[src/rtl/regfile_pkg.sv]
// Shared definitions for the multi-port register file: default sizes,
// address-width computation and the flat-bus port slicing helper.
package regfile_pkg;

   localparam int XLEN_DEF  = 32;
   localparam int NREGS_DEF = 32;

   // Address width for a register file of n entries (never below 1 bit).
   function automatic int calc_aw(input int n);
      return (n < 2) ? 1 : $clog2(n);
   endfunction

   // Low bit index of port p on a flat bus whose ports are width bits wide.
   function automatic int slice_lo(input int p, input int width);
      return p * width;
   endfunction

endpackage

[src/rtl/regfile_scoreboard.sv]
// Pending-write scoreboard: one busy bit per register plus a registered
// count of busy registers. Alloc sets, write-back clears, alloc wins a tie.
module regfile_scoreboard
   import regfile_pkg::*;
#(
   parameter int NREGS    = NREGS_DEF,
   parameter int NWR      = 1,
   parameter bit ZERO_REG = 1'b1,
   localparam int AW      = calc_aw(NREGS)
) (
   input  logic              clk,
   input  logic              rst,
   input  logic              alloc_en,
   input  logic [AW-1:0]     alloc_addr,
   input  logic [NWR-1:0]    wr_en,
   input  logic [NWR*AW-1:0] wr_addr,
   output logic [NREGS-1:0]  busy,
   output logic [AW:0]       pend_cnt
);

   logic [NREGS-1:0] busy_q, busy_d;
   logic [NREGS-1:0] set_mask, clr_mask;
   logic [AW:0]      pend_cnt_q, pend_cnt_d;
   logic [AW:0]      n_clr;
   logic             inc;

   // Decode alloc and write-back strobes into per-register set/clear masks.
   always_comb begin
      set_mask = '0;
      clr_mask = '0;
      if (alloc_en) set_mask[alloc_addr] = 1'b1;
      for (int w = 0; w < NWR; w++) begin
         if (wr_en[w]) clr_mask[wr_addr[slice_lo(w, AW) +: AW]] = 1'b1;
      end
      if (ZERO_REG) begin
         set_mask[0] = 1'b0;
         clr_mask[0] = 1'b0;
      end
   end

   // Next busy vector and incremental count; duplicate clears collapse in the
   // mask, and a bit re-set by alloc this edge is not counted as cleared.
   always_comb begin
      n_clr = '0;
      for (int r = 0; r < NREGS; r++) begin
         if (clr_mask[r] && busy_q[r] && !set_mask[r]) n_clr = n_clr + (AW+1)'(1);
      end
      inc        = |(set_mask & ~busy_q);
      busy_d     = (busy_q & ~clr_mask) | set_mask;
      pend_cnt_d = pend_cnt_q + (AW+1)'(inc) - n_clr;
   end

   // Busy bits and count, cleared asynchronously.
   always_ff @(posedge clk or posedge rst) begin
      if (rst) begin
         busy_q     <= '0;
         pend_cnt_q <= '0;
      end else begin
         busy_q     <= busy_d;
         pend_cnt_q <= pend_cnt_d;
      end
   end

   assign busy     = busy_q;
   assign pend_cnt = pend_cnt_q;

endmodule

[src/rtl/regfile_mp.sv]
// Multi-port integer register file: data array, write-port arbitration,
// combinational read ports with optional write-to-read bypass, and the
// pending-write scoreboard feeding the hazard unit.
module regfile_mp
   import regfile_pkg::*;
#(
   parameter int XLEN     = XLEN_DEF,
   parameter int NREGS    = NREGS_DEF,
   parameter int NRD      = 2,
   parameter int NWR      = 1,
   parameter bit BYPASS   = 1'b1,
   parameter bit ZERO_REG = 1'b1,
   localparam int AW      = calc_aw(NREGS)
) (
   input  logic                clk,
   input  logic                rst,
   input  logic [NRD*AW-1:0]   rd_addr,
   output logic [NRD*XLEN-1:0] rd_data,
   output logic [NRD-1:0]      rd_busy,
   input  logic [NWR-1:0]      wr_en,
   input  logic [NWR*AW-1:0]   wr_addr,
   input  logic [NWR*XLEN-1:0] wr_data,
   input  logic                alloc_en,
   input  logic [AW-1:0]       alloc_addr,
   output logic [AW:0]         pend_cnt
);

   logic [XLEN-1:0]  data_q [NREGS];
   logic [XLEN-1:0]  data_d [NREGS];
   logic [NREGS-1:0] busy;
   logic [AW-1:0]    ra  [NRD];
   logic [XLEN-1:0]  fwd [NRD];
   logic [NRD-1:0]   hit;

   regfile_scoreboard #(
      .NREGS    (NREGS),
      .NWR      (NWR),
      .ZERO_REG (ZERO_REG)
   ) u_sb (
      .clk        (clk),
      .rst        (rst),
      .alloc_en   (alloc_en),
      .alloc_addr (alloc_addr),
      .wr_en      (wr_en),
      .wr_addr    (wr_addr),
      .busy       (busy),
      .pend_cnt   (pend_cnt)
   );

   // Array next state; ports applied in ascending order so the highest index wins.
   always_comb begin
      for (int r = 0; r < NREGS; r++) data_d[r] = data_q[r];
      for (int w = 0; w < NWR; w++) begin
         if (wr_en[w] && (!ZERO_REG || wr_addr[slice_lo(w, AW) +: AW] != '0))
            data_d[wr_addr[slice_lo(w, AW) +: AW]] = wr_data[slice_lo(w, XLEN) +: XLEN];
      end
   end

   // Data array, cleared asynchronously.
   always_ff @(posedge clk or posedge rst) begin
      if (rst) begin
         for (int r = 0; r < NREGS; r++) data_q[r] <= '0;
      end else begin
         for (int r = 0; r < NREGS; r++) data_q[r] <= data_d[r];
      end
   end

   // Read ports: zero register and reset force 0, else bypass or array data;
   // a forwarded write also hides the busy bit it is about to clear.
   always_comb begin
      rd_data = '0;
      rd_busy = '0;
      for (int p = 0; p < NRD; p++) begin
         ra[p]  = rd_addr[slice_lo(p, AW) +: AW];
         hit[p] = 1'b0;
         fwd[p] = data_q[ra[p]];
         if (BYPASS) begin
            for (int w = 0; w < NWR; w++) begin
               if (wr_en[w] && wr_addr[slice_lo(w, AW) +: AW] == ra[p]) begin
                  hit[p] = 1'b1;
                  fwd[p] = wr_data[slice_lo(w, XLEN) +: XLEN];
               end
            end
         end
         if (rst || (ZERO_REG && ra[p] == '0)) begin
            rd_data[slice_lo(p, XLEN) +: XLEN] = '0;
            rd_busy[p]                         = 1'b0;
         end else begin
            rd_data[slice_lo(p, XLEN) +: XLEN] = fwd[p];
            rd_busy[p]                         = busy[ra[p]] & ~hit[p];
         end
      end
   end

endmodule
[config.mk]
export PLATFORM = ihp-sg13g2
export DESIGN_NAME = regfile_mp
export DESIGN_NICKNAME = d
export VERILOG_FILES = /design/src/rtl/regfile_pkg.sv /design/src/rtl/regfile_scoreboard.sv /design/src/rtl/regfile_mp.sv
export SDC_FILE = /design/constraint.sdc
export NUM_CORES = 2
export LEC_CHECK = 0
export ABC_AREA = 1
export CAP_MARGIN = 20
export CORE_ASPECT_RATIO = 1.75
export CORE_MARGIN = 20
export CORE_UTILIZATION = 50
export DETAILED_ROUTE_END_ITERATION = 7
export DONT_BUFFER_PORTS = 1
export GPL_TIMING_DRIVEN = 0
export HOLD_SLACK_MARGIN = 0.08
export PLACE_DENSITY_LB_ADDON = 0.15
export SETUP_SLACK_MARGIN = 0.1
export SLEW_MARGIN = 10
export SYNTH_ARGS = -nofsm -noshare
export SYNTH_HDL_FRONTEND = slang
export SYNTH_SLANG_ARGS = --single-unit
[constraint.sdc]
create_clock -name clk -period 28.9 [get_ports clk]
set_clock_uncertainty 0.2 [all_clocks]
set_input_delay 2.89 -clock clk [delete_from_list [all_inputs] [get_ports clk]]
set_output_delay 2.89 -clock clk [all_outputs]
set_load 0.01 [all_outputs]
==> results_dict.tcl <==
set metrics [dict create \
    final_common_cell "buf_1" \
    syn-num-nets 7250 \
    yosys_warnings 1 \
    synth.avg_cell_area_um2 14.3 \
    cts-buffers-inserted 178 \
    end_kind "output port" \
    worst_pin_slew_ns 0.858 \
    routabilityCongestion 0.785 \
    fmax_mhz 97.2 \
    ctsHoldBuffers 0 \
    post-route-min-period_ns 10.29 \
    post-route-util_pct 57.3 \
    first_pass_iters 8 \
    cts_htree_levels 5 \
    core-area_um2 205000 \
    peakVddDrop_mv 1.24 \
    drv_slew 0 \
    seq_area_um2 50400 \
    cts_max_path_buffers 4 \
    wl_per_cell_um 69.4 \
    start_util_pct 50.3 \
    fin_crit_sh_pct 35.6 \
    setup_viol 0 \
    leakage_nw 6080 \
    violations "fanout limit" \
    clock_sinks 1029 \
    grt_pass1_wl_um 713000 \
    arrival_ns 7.20 \
    clk_latency_ns 0.44 \
    layout_common_cells "buf_1 (1580), a21oi_1 (1288), o21ai_1 (1196)" \
    rows 158 \
    layout.nets 8277 \
    yosysSeqAreaShare_pct 49.0 \
    die_w_um 383 \
    drv_fanout 3 \
    path_clk_slew_ns 0.03 \
    yosys_register_bits 1029 \
    port_buffers 0 \
    design.die.area_um2 245000 \
    cts_tree "done" \
    die_h_um 640 \
    p_per_area_nw_per_um2 39.0 \
    max_slew_margin_pct 65.8 \
    nWellTaps 0 \
    rsz0062_at_grt "no" \
    hold_path.class "flip-flop to flip-flop" \
    finalNonFillerCells 8234 \
    globalRouteTotalUtil_pct 28.9 \
    hold_viol 0 \
    grt_max_degree 17 \
    cts_resized 0 \
    drtIter0Drc 14400 \
    post-dp-hpwl_um 468000 \
    antenna_found_initial 8 \
    drc 0 \
    ioPinCount 128 \
    n_fill_cell 11500 \
    dp.cells 8041 \
    routed_wl_um 571000 \
    postSynthCellCount 7194 \
    cap_violations 0 \
    holdWs_ns 0.0896 \
    root_buffer "buf_16" \
    syn_area_um2 103000 \
    grt_remaining_overflow 0 \
    grt_pass1_vias 63400 \
    vias 75800 \
    post-cts-setup-buffers 0 \
    status "finished, violations left" \
    post_route_cells_drive_above_1_share_pct 3.59 \
    worstSetupStartpointType "input port" \
    path_max_fanout 8 \
    multi_input_area_um2 44000 \
    synth_cell_types 32 \
    required_ns 25.81 \
    via_per_inst 9.21 \
    ant_nets 0 \
    syn2layout_area_growth_pct 14.0 \
    path_class "input port to output port" \
]
[area by class of cell]
cell class / count / share of cell area (%)
antenna: 13 / 0.0604
buffer: 792 / 5.22
clock buffer: 180 / 6.95
inverter: 416 / 1.98
multi-input combinational: 4957 / 37.6
sequential: 1029 / 43.0
timing repair buffer: 847 / 5.24
[state kept, by name, indices dropped and copies added (netlist names)]
signal         flops
data_q           992
u_sb.busy         31
u_sb.pend_cnt      6
[where the power goes]
group          internal, mW  switching, mW
clock network         0.905          0.489
registers              2.32          0.163
logic                 0.196          0.494
[Yosys cell counts]
| master | number | area, um2 |
|---|---|---|
| a21oi_1 | 1288 | 11700 |
| o21ai_1 | 1196 | 10900 |
| dfrbpq_1 | 1029 | 50400 |
| nand2_1 | 757 | 5490 |
| buf_1 | 733 | 5320 |
| nor2_1 | 600 | 4350 |
| nand3_1 | 492 | 4460 |
| inv_1 | 402 | 2190 |
| a22oi_1 | 323 | 3500 |
| a21o_1 | 102 | 1300 |
| a221oi_1 | 39 | 566 |
| buf_2 | 39 | 354 |
| nand4_1 | 39 | 425 |
| nand2_2 | 26 | 283 |
| nor3_1 | 20 | 181 |
| nor4_1 | 15 | 163 |
| nand3b_1 | 14 | 178 |
| nor2_2 | 12 | 131 |
| and3_1 | 10 | 127 |
| buf_4 | 10 | 145 |
| inv_2 | 9 | 65.3 |
| xnor2_1 | 8 | 116 |
| buf_8 | 7 | 165 |
| xor2_1 | 5 | 72.6 |
| nand2b_1 | 4 | 36.3 |
| buf_16 | 3 | 136 |
| inv_4 | 3 | 32.7 |
| nor3_2 | 3 | 49.0 |
| and2_1 | 2 | 18.1 |
| inv_8 | 2 | 36.3 |
| a21oi_2 | 1 | 14.5 |
| nor2b_1 | 1 | 9.07 |
[metrics by stage]
step | TNS, ns | cell area [um2] | power [mW] | worst slack, ns
2_1_floorplan | 0 | 103000 | 2.94 | 6.31
3_3_place_gp | -57.66 | 103000 | 3.26 | -1.17
3_5_place_dp | 0 | 109000 | 3.12 | 19.11
4_1_cts | 0 | 117000 | 4.47 | 19.10
5_1_grt | 0 | 117000 | 4.62 | 18.96
6_report | 0 | 117000 | 4.58 | 18.61
[cells by family (layout without fill, tap and decap cells)]
logic type,after synthesis,in the layout,share of synthesized area [%]
DFF,1029,1029,49.0
other,0,13,0
xor gates and xnor gates,13,13,0.183
AOI/OAI and AO/OA,2949,2949,27.1
and+or+nand+nor,1995,1995,15.5
buffers and inverters,1208,2235,8.21
[worst max-delay path: stages]
cell,delay [ns]
buf_2,0.14
buf_1,0.31
inv_1,0.08
buf_2,0.15
buf_1,0.32
nor2_1,0.09
buf_2,0.15
buf_1,0.35
inv_1,0.16
buf_2,0.18
buf_1,0.40
buf_1,0.36
buf_1,0.67
a21o_1,0.28
nand3_1,0.37
nand3_1,0.13
o21ai_1,0.17
[layer usage]
metal	vias up	GRT usage (%)	routed length, um
Metal2	34500	55.7	177000
Metal1	27800	-	-
Metal3	9997	37.2	192000
Metal4	3544	23.6	166000
Metal5	-	3.30	36700
[final timing paths]
check | endpoint | depth (start not counted) | slack (ns) | startpoint
setup / recovery | rd_data[24] | 17 | 18.61 | rd_addr[2]
hold / removal | data_q[979] | 2 | 0.09 | data_q[979]
setup reg to reg | u_sb.pend_cnt[4] | 17 | 27.04 | u_sb.busy[30]
hold reg to reg | data_q[979] | 2 | 0.09 | data_q[979]
max in group asynchronous | data_q[347] | 8 | 24.02 | rst
min in group asynchronous | data_q[393] | 3 | 3.13 | rst
No activity file was read; power rests on OpenSTA's default activity.
